`src/rtl/addsub8_limb_stream_if.sv`:
```
// rtl/addsub8_limb_stream_if.sv - limb operand stream in, result limb stream out
interface addsub8_limb_stream_if #(
  parameter int WIDTH = 8,
  parameter int IDX_W = 2
);
  logic             i_valid;
  logic             i_ready;
  logic [WIDTH-1:0] i0;
  logic [WIDTH-1:0] i1;
  logic             sub;
  logic             cin;
  logic             i_last;
  logic             o_valid;
  logic             o_ready;
  logic [WIDTH-1:0] o;
  logic [IDX_W-1:0] o_idx;
  logic             o_last;
  logic             cout;
  logic             o_err;

  modport slave (
    input  i_valid, i0, i1, sub, cin, i_last, o_ready,
    output i_ready, o_valid, o, o_idx, o_last, cout, o_err
  );

  modport master (
    output i_valid, i0, i1, sub, cin, i_last, o_ready,
    input  i_ready, o_valid, o, o_idx, o_last, cout, o_err
  );
endinterface

```
`src/rtl/addsub8_limb_stream.sv`:
```
// rtl/addsub8_limb_stream.sv - streaming multi-limb add/sub with registered carry
module addsub8_limb_stream #(
  parameter int WIDTH     = 8,
  parameter int MAX_LIMBS = 4,
  parameter int IDX_W     = 2
) (
  input  logic                  clk,
  input  logic                  resetn,
  addsub8_limb_stream_if.slave  bus
);
  typedef enum logic {S_FIRST, S_CONT} state_t;

  state_t           state;
  logic             carry_q;
  logic             op_q;
  logic [IDX_W-1:0] idx_q;

  logic             accept;
  logic             is_first;
  logic             op_eff;
  logic             c_in;
  logic [WIDTH-1:0] b_op;
  logic [WIDTH:0]   sum;
  logic             at_max;
  logic             forced;
  logic             ends_op;

  // Single output register: free when empty or being drained this cycle.
  assign bus.i_ready = !bus.o_valid || bus.o_ready;
  assign accept      = bus.i_valid && bus.i_ready;

  always_comb begin
    is_first = (state == S_FIRST);
    op_eff   = is_first ? bus.sub : op_q;
    // Subtract is I0 + ~I1 + ~borrow, so the first-limb borrow-in is inverted.
    c_in     = is_first ? (bus.sub ? ~bus.cin : bus.cin) : carry_q;
    b_op     = op_eff ? ~bus.i1 : bus.i1;
    sum      = {1'b0, bus.i0} + {1'b0, b_op} + {{WIDTH{1'b0}}, c_in};
    at_max   = (idx_q == IDX_W'(MAX_LIMBS - 1));
    forced   = at_max && !bus.i_last;
    ends_op  = bus.i_last || forced;
  end

  always_ff @(posedge clk) begin
    if (!resetn) begin
      state       <= S_FIRST;
      carry_q     <= 1'b0;
      op_q        <= 1'b0;
      idx_q       <= '0;
      bus.o_valid <= 1'b0;
      bus.o       <= '0;
      bus.o_idx   <= '0;
      bus.o_last  <= 1'b0;
      bus.cout    <= 1'b0;
      bus.o_err   <= 1'b0;
    end else begin
      if (bus.o_valid && bus.o_ready) begin
        bus.o_valid <= 1'b0;
      end
      if (accept) begin
        bus.o_valid <= 1'b1;
        bus.o       <= sum[WIDTH-1:0];
        bus.cout    <= sum[WIDTH];
        bus.o_idx   <= idx_q;
        bus.o_last  <= ends_op;
        bus.o_err   <= forced;
        carry_q     <= sum[WIDTH];
        if (is_first) begin
          op_q <= bus.sub;
        end
        // Truncation drops back to FIRST so the next limb uses fresh SUB/CIN.
        if (ends_op) begin
          state <= S_FIRST;
          idx_q <= '0;
        end else begin
          state <= S_CONT;
          idx_q <= idx_q + IDX_W'(1);
        end
      end
    end
  end
endmodule

```
`src/flat_wrapper.sv`:
```
// flat-port wrapper written by rule: the top's interface ports become plain ports
module addsub8_limb_stream_flat 
#(
  parameter int WIDTH     = 8,
  parameter int MAX_LIMBS = 4,
  parameter int IDX_W     = 2
)
  (clk, resetn, bus_i_valid, bus_i0, bus_i1, bus_sub, bus_cin, bus_i_last, bus_o_ready, bus_i_ready, bus_o_valid, bus_o, bus_o_idx, bus_o_last, bus_cout, bus_o_err);
  addsub8_limb_stream_if #(.WIDTH(WIDTH), .IDX_W(IDX_W)) bus_i ();
  input  logic clk;
  input  logic resetn;
  input wire logic [$bits(bus_i.i_valid)-1:0] bus_i_valid;
  input wire logic [$bits(bus_i.i0)-1:0] bus_i0;
  input wire logic [$bits(bus_i.i1)-1:0] bus_i1;
  input wire logic [$bits(bus_i.sub)-1:0] bus_sub;
  input wire logic [$bits(bus_i.cin)-1:0] bus_cin;
  input wire logic [$bits(bus_i.i_last)-1:0] bus_i_last;
  input wire logic [$bits(bus_i.o_ready)-1:0] bus_o_ready;
  output wire logic [$bits(bus_i.i_ready)-1:0] bus_i_ready;
  output wire logic [$bits(bus_i.o_valid)-1:0] bus_o_valid;
  output wire logic [$bits(bus_i.o)-1:0] bus_o;
  output wire logic [$bits(bus_i.o_idx)-1:0] bus_o_idx;
  output wire logic [$bits(bus_i.o_last)-1:0] bus_o_last;
  output wire logic [$bits(bus_i.cout)-1:0] bus_cout;
  output wire logic [$bits(bus_i.o_err)-1:0] bus_o_err;
  assign bus_i.i_valid = bus_i_valid;
  assign bus_i.i0 = bus_i0;
  assign bus_i.i1 = bus_i1;
  assign bus_i.sub = bus_sub;
  assign bus_i.cin = bus_cin;
  assign bus_i.i_last = bus_i_last;
  assign bus_i.o_ready = bus_o_ready;
  assign bus_i_ready = bus_i.i_ready;
  assign bus_o_valid = bus_i.o_valid;
  assign bus_o = bus_i.o;
  assign bus_o_idx = bus_i.o_idx;
  assign bus_o_last = bus_i.o_last;
  assign bus_cout = bus_i.cout;
  assign bus_o_err = bus_i.o_err;
  addsub8_limb_stream #(.WIDTH(WIDTH), .MAX_LIMBS(MAX_LIMBS), .IDX_W(IDX_W)) u_core (.clk(clk), .resetn(resetn), .bus(bus_i));
endmodule
```
`config.mk`:
```
export PLATFORM = asap7
export DESIGN_NAME = addsub8_limb_stream_flat
export DESIGN_NICKNAME = d
export VERILOG_FILES = /design/src/rtl/addsub8_limb_stream_if.sv /design/src/rtl/addsub8_limb_stream.sv /design/src/flat_wrapper.sv
export SDC_FILE = /design/constraint.sdc
export NUM_CORES = 1
export LEC_CHECK = 0
export BUFFER_PORTS_ARGS = -buffer_cell BUFx2_ASAP7_75t_R
export CAP_MARGIN = 30
export CORE_UTILIZATION = 57
export CORNER = BC
export CTS_BUF_LIST = BUFx8_ASAP7_75t_R
export CTS_CLUSTER_DIAMETER = 8
export CTS_CLUSTER_SIZE = 30
export DETAILED_ROUTE_END_ITERATION = 16
export PLACE_DENSITY = 0.82
export SYNTH_ARGS = -nofsm -noshare
export SYNTH_HDL_FRONTEND = slang
export SYNTH_SLANG_ARGS = --single-unit
export TNS_END_PERCENT = 10
```
`constraint.sdc`:
```
# times in ps, capacitances in fF
create_clock -name clk -period 460 [get_ports clk]
set_clock_uncertainty 20 [all_clocks]
set_input_delay 92 -clock clk [delete_from_list [all_inputs] [get_ports clk]]
set_output_delay 92 -clock clk [all_outputs]
set_load 5 [all_outputs]
```
==> metrics.txt, run 1 <==
# TYPE chip_impl_metric gauge
chip_impl_info{name="status",value="finished, final reports clean"} 1
chip_impl_metric{name="pre_cts_slack",unit="ps"} 50.6
chip_impl_metric{name="setup.reg_to_reg.worst_slack",unit="ps"} 93
chip_impl_metric{name="vias_per_cell",unit=""} 6.58
chip_impl_metric{name="cp_data_required_time",unit="ps"} 466
chip_impl_metric{name="fraction_of_the_mapped_netlist_area_in_adder_cells",unit=""} 0.0175
chip_impl_metric{name="track_usage",unit=""} 0.0787
chip_impl_info{name="destination_of_the_worst_register_to_register_timing_path",value="u_core.carry_q"} 1
chip_impl_metric{name="final_setup_tns",unit="ps"} 0
chip_impl_metric{name="synth_fp_nets",unit=""} 229
chip_impl_metric{name="finalWirelength",unit="µm"} 422
chip_impl_metric{name="grt_pass1_vias",unit=""} 1772
chip_impl_metric{name="num-nets-final",unit=""} 260
chip_impl_metric{name="sequential_fraction_of_the_synthesis_area",unit=""} 0.225
chip_impl_metric{name="synth_simple_gate_area_frac",unit=""} 0.275
chip_impl_metric{name="die_area",unit="µm²"} 70.5
chip_impl_metric{name="tightestPinTransition",unit="ps"} 73.4
chip_impl_metric{name="max-vdd-ir-drop",unit="µV"} 2310
chip_impl_metric{name="fmax",unit="MHz"} 2710
chip_impl_metric{name="post-cts-setup-buffer-count",unit=""} 0
chip_impl_metric{name="netlist-cell-type-count",unit=""} 35
chip_impl_info{name="worstSetupPathType",value="in2reg"} 1
chip_impl_metric{name="grt_first_pass_wirelength",unit="µm"} 719
chip_impl_info{name="rsz0062_at_grt",value="false"} 1
chip_impl_info{name="r2r-start",value="u_core.state"} 1
chip_impl_metric{name="grt-ovfl-total",unit=""} 0
chip_impl_info{name="tritoncts",value="done"} 1
chip_impl_metric{name="drc",unit=""} 0
chip_impl_metric{name="drive_above_1_share",unit=""} 0.444
chip_impl_metric{name="drt_pass1_iterations",unit=""} 3
chip_impl_metric{name="yosys_register_bits",unit=""} 18
chip_impl_metric{name="power_density",unit="nW/µm²"} 8270
chip_impl_metric{name="total_leakage_power",unit="nW"} 17.2
chip_impl_metric{name="post_synth.cell_area_avg",unit="µm²"} 0.114
chip_impl_metric{name="tritoncts_num_sinks",unit=""} 18
chip_impl_info{name="worstSetupStartpointType",value="input port"} 1
chip_impl_info{name="hold_class",value="reg2reg"} 1
chip_impl_metric{name="detailedPlacementHpwl",unit="µm"} 337
chip_impl_metric{name="warnings_synthesis",unit=""} 1
chip_impl_metric{name="core_ar",unit="µm²"} 39.6
chip_impl_metric{name="synth-xor-area-share",unit=""} 0.0756
chip_impl_metric{name="instance_area_after_placement",unit="µm²"} 26.4
chip_impl_metric{name="placed_cells",unit=""} 276
chip_impl_metric{name="timing_max_transition_violations_final",unit=""} 0
chip_impl_metric{name="route.detailed.wl_per_inst",unit="µm"} 1.51
chip_impl_metric{name="n_antenna_cell",unit=""} 0
chip_impl_metric{name="netlist_area",unit="µm²"} 23.3
chip_impl_metric{name="vias",unit=""} 1841
chip_impl_metric{name="maxSlewHeadroom",unit=""} 0.771
chip_impl_metric{name="ios",unit=""} 38
chip_impl_metric{name="post-layout-total-power",unit="W"} 0.000224
chip_impl_info{name="ctsRootBufferMaster",value="BUFx8_ASAP7_75t_R"} 1
chip_impl_metric{name="drt_iter0_drc",unit=""} 39
chip_impl_metric{name="finalHoldViolations",unit=""} 0
chip_impl_metric{name="timing.final.ws_setup",unit="ps"} 91.2
chip_impl_metric{name="multiInputGateArea",unit="µm²"} 15.7
chip_impl_metric{name="final-seq-area",unit="µm²"} 5.25
chip_impl_metric{name="drtAntennaViolNets",unit=""} 0
chip_impl_metric{name="gate_count_after_technology_mapping",unit=""} 204
chip_impl_metric{name="layout.cells.non_filler",unit=""} 280
chip_impl_info{name="synth_comb_area_leader",value="compound AO/OA/AOI/OAI gates"} 1
chip_impl_info{name="critPathCapture",value="u_core.carry_q"} 1
chip_impl_metric{name="chipWidth",unit="µm"} 8.40
chip_impl_metric{name="path_max_fanout",unit=""} 10
chip_impl_metric{name="numCtsBuffers",unit=""} 3
chip_impl_metric{name="max_cap_violation_count",unit=""} 0
chip_impl_metric{name="setup_viol_count_final",unit=""} 0
chip_impl_info{name="critical_path.startpoint",value="bus_sub"} 1
chip_impl_metric{name="cts_max_level",unit=""} 1
chip_impl_info{name="end_kind",value="flip-flop"} 1
chip_impl_metric{name="clkTransAtPathRegs",unit="ps"} 11
chip_impl_metric{name="final.min_clock_period",unit="ps"} 369
chip_impl_metric{name="post-route-cell-area",unit="µm²"} 27.1
chip_impl_metric{name="num_rows",unit=""} 23
chip_impl_metric{name="fill_cells",unit=""} 231
chip_impl_metric{name="globalplace.congestion",unit=""} 0.481
chip_impl_metric{name="ctsResizeCount",unit=""} 0
chip_impl_metric{name="crit_arrival",unit="ps"} 375
chip_impl_metric{name="die-height",unit="µm"} 8.40
chip_impl_metric{name="cts-root-to-sink-buffers",unit=""} 2
chip_impl_metric{name="insertion_delay",unit="ps"} 34
chip_impl_metric{name="worst_r2r_path_depth",unit=""} 13
chip_impl_info{name="hold_start",value="u_core.bus.o_last"} 1
chip_impl_metric{name="signed_area_change_from_the_synthesized_netlist_to_the_final_layout",unit="%"} 16.1
chip_impl_metric{name="initial_utilization",unit=""} 0.590
chip_impl_metric{name="synth-compound-area-share",unit=""} 0.302
chip_impl_metric{name="postCtsHoldBufs",unit=""} 0
chip_impl_metric{name="fin_crit_sh",unit=""} 0.802
chip_impl_metric{name="grt_max_degree",unit=""} 18
chip_impl_metric{name="placement.io_buffers",unit=""} 37
cell usage after synthesis:
| library cell | n | share of area |
|---|---|---|
| DFFHQNx1_ASAP7_75t_R | 18 | 0.22 |
| FAx1_ASAP7_75t_R | 2 | 0.017 |
| NOR3x1_ASAP7_75t_R | 1 | 0.0069 |
| AOI211x1_ASAP7_75t_R | 1 | 0.0075 |
| OA22x2_ASAP7_75t_R | 1 | 0.0062 |
| OA21x2_ASAP7_75t_R | 12 | 0.052 |
| OR2x4_ASAP7_75t_R | 1 | 0.0050 |
| OA211x2_ASAP7_75t_R | 12 | 0.060 |
| AO21x2_ASAP7_75t_R | 1 | 0.0044 |
| XNOR2x2_ASAP7_75t_R | 9 | 0.062 |
| INVx1_ASAP7_75t_R | 33 | 0.062 |
| AND2x2_ASAP7_75t_R | 6 | 0.022 |
| XOR2x2_ASAP7_75t_R | 2 | 0.014 |
| AO32x1_ASAP7_75t_R | 3 | 0.015 |
| NOR2x1_ASAP7_75t_R | 6 | 0.022 |
| OR3x1_ASAP7_75t_R | 8 | 0.030 |
| AND4x1_ASAP7_75t_R | 1 | 0.0044 |
| AOI21x1_ASAP7_75t_R | 3 | 0.015 |
| AO31x2_ASAP7_75t_R | 2 | 0.020 |
| AND4x2_ASAP7_75t_R | 1 | 0.0050 |
| BUFx4f_ASAP7_75t_R | 1 | 0.0050 |
| AND5x1_ASAP7_75t_R | 1 | 0.0050 |
| OR4x1_ASAP7_75t_R | 5 | 0.022 |
| OR3x2_ASAP7_75t_R | 4 | 0.017 |
| AO221x1_ASAP7_75t_R | 1 | 0.0062 |
| NAND2x2_ASAP7_75t_R | 1 | 0.0062 |
| NAND2x1_ASAP7_75t_R | 10 | 0.037 |
| BUFx6f_ASAP7_75t_R | 2 | 0.012 |
| AND5x2_ASAP7_75t_R | 1 | 0.012 |
| OR2x2_ASAP7_75t_R | 7 | 0.026 |
| AO211x2_ASAP7_75t_R | 2 | 0.020 |
| BUFx2_ASAP7_75t_R | 8 | 0.025 |
| AND3x1_ASAP7_75t_R | 14 | 0.052 |
| OA31x2_ASAP7_75t_R | 1 | 0.0094 |
| AO21x1_ASAP7_75t_R | 23 | 0.086 |
worst min path at each step:
| stage | to | slack (ps) | cells after the start |
|---|---|---|---|
| 2_1_floorplan | u_core.bus.o_last | 19 | 1 |
| 4_1_cts | u_core.bus.o_last | 21 | 1 |
| 3_3_place_gp | u_core.bus.o_last | 20 | 1 |
| 3_5_place_dp | u_core.bus.o_last | 20 | 1 |
| 6_report | u_core.bus.o_last | 21 | 1 |
| 5_1_grt | u_core.bus.o_last | 23 | 1 |
cell usage in the layout (no fill, tap or decap), types with 2 or more instances in the layout:
| cell | synthesis | routed |
|---|---|---|
| OA211x2_ASAP7_75t_R | 12 | 12 |
| OR3x2_ASAP7_75t_R | 4 | 4 |
| AO32x1_ASAP7_75t_R | 3 | 3 |
| INVx1_ASAP7_75t_R | 33 | 33 |
| OR3x1_ASAP7_75t_R | 8 | 8 |
| OR2x2_ASAP7_75t_R | 7 | 7 |
| AO31x2_ASAP7_75t_R | 2 | 2 |
| OR4x1_ASAP7_75t_R | 5 | 5 |
| BUFx2_ASAP7_75t_R | 8 | 37 |
| AO21x1_ASAP7_75t_R | 23 | 23 |
| NOR2x1_ASAP7_75t_R | 6 | 6 |
| OA21x2_ASAP7_75t_R | 12 | 12 |
| FAx1_ASAP7_75t_R | 2 | 2 |
| XNOR2x2_ASAP7_75t_R | 9 | 9 |
| AND3x1_ASAP7_75t_R | 14 | 14 |
| AND2x2_ASAP7_75t_R | 6 | 6 |
| AOI21x1_ASAP7_75t_R | 3 | 3 |
| XOR2x2_ASAP7_75t_R | 2 | 2 |
| DFFHQNx1_ASAP7_75t_R | 18 | 18 |
| AO211x2_ASAP7_75t_R | 2 | 2 |
| NAND2x1_ASAP7_75t_R | 10 | 10 |
| BUFx8_ASAP7_75t_R | 0 | 4 |
kinds of logic after synthesis:
logic type	after synthesis
AO/OA/AOI/OAI	62
XOR/XNOR	11
adder cells (fa/ha/maj)	2
buffers and inverters	44
flip-flops	18
AND/OR/NAND/NOR	67
per-layer routing:
| metal | vias up | GRT usage | routed length, µm |
|---|---|---|---|
| M2 | 960 | 0.173 | 165 |
| M5 | 0 | 0.0321 | 14 |
| M7 | - | 0 | 0 |
| M3 | 103 | 0.158 | 202 |
| M4 | 19 | 0.0204 | 40 |
| M1 | 759 | - | - |
| M6 | 0 | 0 | 0 |
flip-flops by register name (all words and copies together), names as in the netlist:
| register | flops |
|---|---|
| u_core.bus.o | 8 |
| u_core.bus.o_idx | 2 |
| u_core.idx_q | 2 |
| u_core.bus.o_err | 1 |
| u_core.bus.o_last | 1 |
| u_core.bus.o_valid | 1 |
| u_core.carry_q | 1 |
| u_core.op_q | 1 |
| u_core.state | 1 |
final cells by class:
cell class / count / share of cell area
Clock buffer: 4 / 0.0258
Inverter: 33 / 0.0533
Multi-Input combinational cell: 142 / 0.578
Sequential cell: 18 / 0.194
Tap cell: 46 / 0.0495
Timing Repair Buffer: 37 / 0.0996
stage by stage:
step / utilization / hold WS (ps)
global placement: 0.667 / 20.4
floorplan: - / 19.1
detailed placement: 0.667 / 20.1
global route: 0.685 / 22.8
finish: 0.685 / 20.8
CTS: 0.685 / 20.9
critical path, cell delays in order:
cell	delay, ps
BUFx2_ASAP7_75t_R	15
NAND2x2_ASAP7_75t_R	17
AND2x2_ASAP7_75t_R	27
XNOR2x2_ASAP7_75t_R	26
FAx1_ASAP7_75t_R	14
INVx1_ASAP7_75t_R	18
FAx1_ASAP7_75t_R	22
INVx1_ASAP7_75t_R	15
OR2x2_ASAP7_75t_R	16
AND5x1_ASAP7_75t_R	30
AO211x2_ASAP7_75t_R	21
AND3x1_ASAP7_75t_R	23
AND3x1_ASAP7_75t_R	20
OA21x2_ASAP7_75t_R	15
power by group:
group | internal [W] | switching, W
Sequential | 0.0000665 | 0.00000259
Combinational | 0.0000482 | 0.0000474
Clock | 0.0000392 | 0.0000200
No activity file was read; power rests on OpenSTA's default activity.
==> inputs of run 2 (changes only) <==
- CORE_UTILIZATION: 57 -> 52
- PLACE_DENSITY: 0.82 -> 0.79
- clock period: 460 -> 320 ps (I/O delays scaled with it)
==> run 2 against run 1 <==
- critical path depth is the same
- sequential share of layout area shrank 0.97 points
- design area grew 5.3%
==> metrics.txt, run 2 (same netlist as run 1, synthesis figures left out) <==
# TYPE chip_impl_metric gauge
chip_impl_info{name="status",value="finished, final reports clean"} 1
chip_impl_metric{name="drive_above_1_share",unit=""} 0.478
chip_impl_metric{name="route.detailed.wl_per_inst",unit="µm"} 1.51
chip_impl_metric{name="max-vdd-ir-drop",unit="µV"} 3060
chip_impl_metric{name="cts_max_level",unit=""} 1
chip_impl_metric{name="timing.critical_path.buf_inv",unit=""} 3
chip_impl_info{name="top_register",value="u_core.bus.o"} 1
chip_impl_metric{name="setup_viol_count_final",unit=""} 0
chip_impl_metric{name="clkTransAtPathRegs",unit="ps"} 11
chip_impl_metric{name="numCtsBuffers",unit=""} 3
chip_impl_info{name="grt-busiest-layer",value="M2"} 1
chip_impl_info{name="layout.cells.most_common_list",value="BUFx2_ASAP7_75t_R, INVx1_ASAP7_75t_R, AO21x1_ASAP7_75t_R, DFFHQNx1_ASAP7_75t_R, AND3x1_ASAP7_75t_R"} 1
chip_impl_metric{name="largest_register_ff_count",unit=""} 8
chip_impl_metric{name="vias",unit=""} 1901
chip_impl_metric{name="post-layout-total-power",unit="W"} 0.000331
chip_impl_metric{name="cpPeakStageDelay",unit="ps"} 43
chip_impl_info{name="reg_top3",value="u_core.bus.o (8), u_core.bus.o_idx (2), u_core.idx_q (2)"} 1
chip_impl_info{name="worstSetupPathType",value="reg2reg"} 1
chip_impl_metric{name="final_setup_tns",unit="ps"} 0
chip_impl_info{name="hold_class",value="reg2reg"} 1
chip_impl_info{name="layout.cells.most_common",value="BUFx2_ASAP7_75t_R"} 1
chip_impl_metric{name="drt_pass1_iterations",unit=""} 2
chip_impl_metric{name="num_rows",unit=""} 24
chip_impl_metric{name="tritoncts_num_sinks",unit=""} 18
chip_impl_info{name="worstSetupStartpointType",value="flip-flop"} 1
chip_impl_metric{name="placed_cells",unit=""} 286
chip_impl_metric{name="total_leakage_power",unit="nW"} 18.7
chip_impl_metric{name="critical_path_cell_count",unit=""} 14
chip_impl_metric{name="finalWirelength",unit="µm"} 443
chip_impl_metric{name="crit_arrival",unit="ps"} 327
chip_impl_metric{name="grt_max_degree",unit=""} 18
chip_impl_info{name="crit_path_cell_trace",value="BUFx6f, NAND2x2, AND2x4, XNOR2x2, FAx1, INVx1, FAx1, INVx1, OR2x2, AND5x2, OR4x1, AND3x4, AND3x1, OR3x1"} 1
chip_impl_metric{name="layout.cells.non_filler",unit=""} 293
chip_impl_metric{name="insertion_delay",unit="ps"} 33
chip_impl_metric{name="globalplace.congestion",unit=""} 0.488
chip_impl_metric{name="drtAntennaViolNets",unit=""} 0
chip_impl_metric{name="ios",unit=""} 38
chip_impl_metric{name="cts-root-to-sink-buffers",unit=""} 2
chip_impl_info{name="critical_path.top_delay_family",value="simple AND/OR/NAND/NOR gates"} 1
chip_impl_metric{name="gr-usage-m4",unit=""} 0.0173
chip_impl_metric{name="postLayoutCoreUtil",unit=""} 0.663
chip_impl_metric{name="grt_first_pass_wirelength",unit="µm"} 760
chip_impl_metric{name="worst_r2r_path_depth",unit=""} 14
chip_impl_info{name="rsz0062_at_grt",value="true"} 1
chip_impl_metric{name="grt_pass1_vias",unit=""} 1794
chip_impl_metric{name="grtUsagem3",unit=""} 0.148
chip_impl_metric{name="vias_per_cell",unit=""} 6.49
chip_impl_metric{name="max_cap_violation_count",unit=""} 0
chip_impl_metric{name="chipWidth",unit="µm"} 8.70
chip_impl_metric{name="fmax",unit="MHz"} 3160
chip_impl_metric{name="cp_data_required_time",unit="ps"} 331
chip_impl_metric{name="path_max_fanout",unit=""} 3
chip_impl_metric{name="maxSlewHeadroom",unit=""} 0.771
chip_impl_metric{name="fin_crit_sh",unit=""} 0.990
chip_impl_metric{name="final.min_clock_period",unit="ps"} 317
chip_impl_metric{name="detailedPlacementHpwl",unit="µm"} 366
chip_impl_metric{name="tightestPinTransition",unit="ps"} 73.1
chip_impl_info{name="ctsRootBufferMaster",value="BUFx8_ASAP7_75t_R"} 1
chip_impl_metric{name="finalHoldViolations",unit=""} 0
chip_impl_metric{name="die-height",unit="µm"} 8.70
chip_impl_metric{name="min_path_cells",unit=""} 1
chip_impl_info{name="tritoncts",value="done"} 1
chip_impl_metric{name="drt_iter0_drc",unit=""} 69
chip_impl_metric{name="initial_utilization",unit=""} 0.542
chip_impl_metric{name="grt-ovfl-total",unit=""} 0
chip_impl_metric{name="signed_area_change_from_the_synthesized_netlist_to_the_final_layout",unit="%"} 22.2
chip_impl_metric{name="die_area",unit="µm²"} 75.7
chip_impl_metric{name="core_ar",unit="µm²"} 43.0
chip_impl_info{name="critical_path.slowest_cell",value="DFFHQNx1_ASAP7_75t_R"} 1
chip_impl_metric{name="timing_max_transition_violations_final",unit=""} 0
chip_impl_metric{name="n_antenna_cell",unit=""} 0
chip_impl_metric{name="power_density",unit="nW/µm²"} 11600
chip_impl_metric{name="drc",unit=""} 0
chip_impl_metric{name="grt.m2_usage",unit=""} 0.167
chip_impl_metric{name="track_usage",unit=""} 0.0745
chip_impl_metric{name="num-nets-final",unit=""} 271
chip_impl_info{name="end_kind",value="flip-flop"} 1
chip_impl_metric{name="placement.io_buffers",unit=""} 37
run 2: final cells by class:
class	count	area, µm²
clock buffer	4	0.700
inverter	33	1.44
tap	48	1.40
multi-input combinational	142	16.0
timing repair buffer	48	3.72
sequential	18	5.25
fill	245	14.5
run 2: power breakdown:
part           internal (W)  leakage (nW)  switching, W
Combinational     0.0000773          15.1     0.0000715
Sequential        0.0000956          2.91    0.00000300
Clock             0.0000564         0.609     0.0000274
run 2: layer usage:
layer,routed length (µm),vias to the layer above
M7,0,-
M6,0,0
M5,22,0
M4,38,21
M3,219,112
M2,162,987
M1,-,781
run 2: worst paths after layout:
check,startpoint,to,slack [ps]
worst max-delay path,u_core.state,u_core.bus.o[6],3
worst max register to register,u_core.state,u_core.bus.o[6],3
worst min register to register,u_core.bus.o_last,u_core.bus.o_last,21
worst min-delay path,u_core.bus.o_last,u_core.bus.o_last,21
run 2: through the flow:
stage	setup WS, ps	hold slack (ps)	cell area [µm²]
after floorplan	-17.1	19.1	23.7
after global placement	-18.4	20.6	27.6
after detailed placement	-24.2	21.0	27.6
final	3.31	20.9	28.5
after global routing	-7.30	22.4	28.5
after CTS	0.452	21.4	28.3
run 2: timing repair:
action | in CTS | in global routing
pin swaps | 1 | 9
hold buffers | 0 | 0
gates resized for setup | 0 | 0
setup endpoints to repair | 1 | 2
cloned | 0 | 0
setup buffers | 0 | 3
==> inputs of run 3 (changes only) <==
- CORE_UTILIZATION: 52 -> 58
- PLACE_DENSITY: 0.79 -> 0.84
- SETUP_SLACK_MARGIN: not set -> 50.0
- clock period: 320 -> 400 ps (I/O delays scaled with it)
==> run 3 against run 2 <==
- clock power fell by 20%
- die area decreased by 8.0%
- wire length is 0.68% lower
- non-clock buffer count fell by 9
- power decreased by 22%
- first-iteration DRC count shrank 41%
- critical path type unchanged
==> metrics.txt, run 3 (same netlist as run 1, synthesis figures left out) <==
# TYPE chip_impl_metric gauge
chip_impl_info{name="status",value="finished, final reports clean"} 1
chip_impl_metric{name="crit_arrival",unit="ps"} 346
chip_impl_metric{name="vias",unit=""} 1831
chip_impl_metric{name="die-height",unit="µm"} 8.34
chip_impl_metric{name="num-nets-final",unit=""} 262
chip_impl_metric{name="drt_iter0_drc",unit=""} 41
chip_impl_info{name="worstSetupPathType",value="reg2reg"} 1
chip_impl_metric{name="path_max_fanout",unit=""} 10
chip_impl_metric{name="vias_per_cell",unit=""} 6.49
chip_impl_metric{name="cts_max_level",unit=""} 1
chip_impl_metric{name="cp_data_required_time",unit="ps"} 411
chip_impl_metric{name="fill_cells",unit=""} 211
chip_impl_metric{name="n_antenna_cell",unit=""} 0
chip_impl_metric{name="numCtsBuffers",unit=""} 3
chip_impl_metric{name="largest_register_ff_count",unit=""} 8
chip_impl_info{name="crit_path_cell_trace",value="OR2x2, AND2x4, XNOR2x2, FAx1, INVx1, FAx1, INVx1, AO21x1, AO31x2, OR4x1, AND3x4, AND3x1, OR3x1"} 1
chip_impl_info{name="end_kind",value="flip-flop"} 1
chip_impl_info{name="ctsRootBufferMaster",value="BUFx8_ASAP7_75t_R"} 1
chip_impl_metric{name="worst_r2r_path_depth",unit=""} 13
chip_impl_metric{name="grt-ovfl-total",unit=""} 0
chip_impl_metric{name="tightestPinTransition",unit="ps"} 74.7
chip_impl_metric{name="finalWirelength",unit="µm"} 440
chip_impl_info{name="worstSetupStartpointType",value="flip-flop"} 1
chip_impl_info{name="layout.cells.most_common",value="BUFx2_ASAP7_75t_R"} 1
chip_impl_metric{name="setup.reg_to_reg.worst_slack",unit="ps"} 65
chip_impl_metric{name="ios",unit=""} 38
chip_impl_metric{name="grt_pass1_vias",unit=""} 1777
chip_impl_metric{name="final.min_clock_period",unit="ps"} 335
chip_impl_metric{name="ctsResizeCount",unit=""} 0
chip_impl_metric{name="max-vdd-ir-drop",unit="µV"} 2610
chip_impl_metric{name="signed_area_change_from_the_synthesized_netlist_to_the_final_layout",unit="%"} 18.3
chip_impl_metric{name="fin_crit_sh",unit=""} 0.838
chip_impl_metric{name="drc",unit=""} 0
chip_impl_metric{name="route.detailed.wl_per_inst",unit="µm"} 1.56
chip_impl_info{name="rsz0062_at_grt",value="false"} 1
chip_impl_metric{name="grt_first_pass_wirelength",unit="µm"} 723
chip_impl_metric{name="setup_viol_count_final",unit=""} 0
chip_impl_metric{name="grt_max_degree",unit=""} 18
chip_impl_metric{name="insertion_delay",unit="ps"} 33
chip_impl_info{name="worst_hold_path.endpoint",value="u_core.bus.o_last"} 1
chip_impl_metric{name="tritoncts_num_sinks",unit=""} 18
chip_impl_info{name="r2r-start",value="u_core.op_q"} 1
chip_impl_metric{name="fmax",unit="MHz"} 2980
chip_impl_metric{name="drive_above_1_share",unit=""} 0.458
chip_impl_metric{name="final_setup_tns",unit="ps"} 0
chip_impl_info{name="layout.cells.most_common_list",value="BUFx2_ASAP7_75t_R, INVx1_ASAP7_75t_R, AO21x1_ASAP7_75t_R, DFFHQNx1_ASAP7_75t_R, AND3x1_ASAP7_75t_R"} 1
chip_impl_metric{name="cts-root-to-sink-buffers",unit=""} 2
chip_impl_metric{name="num_rows",unit=""} 23
chip_impl_metric{name="max_cap_violation_count",unit=""} 0
chip_impl_metric{name="detailedPlacementHpwl",unit="µm"} 347
chip_impl_info{name="top_register",value="u_core.bus.o"} 1
chip_impl_metric{name="clkTransAtPathRegs",unit="ps"} 11
chip_impl_info{name="destination_of_the_worst_register_to_register_timing_path",value="u_core.bus.o[6]"} 1
chip_impl_metric{name="maxSlewHeadroom",unit=""} 0.766
chip_impl_metric{name="worst_hold_slack_across_all_endpoints",unit="ps"} 20.7
chip_impl_metric{name="post-cts-setup-buffer-count",unit=""} 0
chip_impl_info{name="critical_path.slowest_cell",value="DFFHQNx1_ASAP7_75t_R"} 1
chip_impl_metric{name="die_area",unit="µm²"} 69.6
chip_impl_metric{name="min_path_cells",unit=""} 1
chip_impl_info{name="hold_class",value="reg2reg"} 1
chip_impl_metric{name="total_leakage_power",unit="nW"} 17.7
chip_impl_info{name="hold_start",value="u_core.bus.o_last"} 1
chip_impl_metric{name="cpPeakStageDelay",unit="ps"} 43
chip_impl_metric{name="globalplace.congestion",unit=""} 0.485
chip_impl_metric{name="timing_max_transition_violations_final",unit=""} 0
chip_impl_metric{name="placement.io_buffers",unit=""} 37
chip_impl_metric{name="track_usage",unit=""} 0.0805
chip_impl_info{name="reg_top3",value="u_core.bus.o (8), u_core.bus.o_idx (2), u_core.idx_q (2)"} 1
chip_impl_metric{name="drtAntennaViolNets",unit=""} 0
chip_impl_metric{name="postCtsHoldBufs",unit=""} 0
chip_impl_metric{name="chipWidth",unit="µm"} 8.34
chip_impl_info{name="tritoncts",value="done"} 1
chip_impl_metric{name="post-layout-total-power",unit="W"} 0.000260
chip_impl_metric{name="finalHoldViolations",unit=""} 0
chip_impl_metric{name="power_density",unit="nW/µm²"} 9410
chip_impl_metric{name="initial_utilization",unit=""} 0.600
chip_impl_metric{name="drt_pass1_iterations",unit=""} 3
chip_impl_metric{name="core_ar",unit="µm²"} 38.9
==> run 3: worst max path at each step <==
stage / cells past startpoint / slack [ps] / endpoint / start
final: 13 / 65 / u_core.bus.o[6] / u_core.op_q
after global routing: 13 / 56 / u_core.bus.o[6] / u_core.op_q
after CTS: 13 / 65 / u_core.bus.o[6] / u_core.op_q
after detailed placement: 14 / 30 / u_core.bus.o[6] / bus_sub
after global placement: 14 / 33 / u_core.bus.o[6] / bus_sub
after floorplan: 13 / 50 / u_core.bus.o[6] / bus_sub
==> run 3: metrics by stage <==
step	utilization	setup WS (ps)	area [µm²]	instances
global route	0.710	55.8	27.6	282
floorplan	-	50.2	23.7	204
global placement	0.692	32.7	26.9	278
detailed placement	0.692	29.6	26.9	278
CTS	0.710	64.9	27.6	282
finish	0.710	64.9	27.6	282
==> run 3: worst max-delay path: cells and delay by family, from the launching register on <==
kind / cells / cell delay, ps
AOI/OAI and AO/OA: 2 / 36
xor gates and xnor gates: 1 / 27
buffers and inverters: 2 / 34
and+or+nand+nor: 6 / 127
DFF: 1 / 43
adders and majority gates: 2 / 42
==> run 3: final cells by class <==
cell class / instances / area [µm²] / area share
clock buffer: 4 / 0.700 / 0.0253
inverter: 33 / 1.44 / 0.0523
multi-input combinational: 142 / 16.0 / 0.580
sequential: 18 / 5.25 / 0.190
tap: 46 / 1.34 / 0.0486
timing repair buffer: 39 / 2.87 / 0.104
==> run 3: per-layer routing <==
layer | share of wire | vias up | global-route usage | wire, µm
M2 | 0.39 | 967 | 0.170 | 170
M4 | 0.070 | 20 | 0.0175 | 31
M1 | - | 763 | - | -
M5 | 0.039 | 0 | 0.0318 | 17
M6 | 0 | 0 | 0 | 0
M3 | 0.50 | 81 | 0.170 | 220
M7 | 0 | - | 0 | 0
==> run 3: power by group <==
group | total, W | internal (W) | switching, W
registers | 0.0000791 | 0.0000765 | 0.00000263
clock network | 0.0000673 | 0.0000451 | 0.0000221
logic | 0.000114 | 0.0000576 | 0.0000559
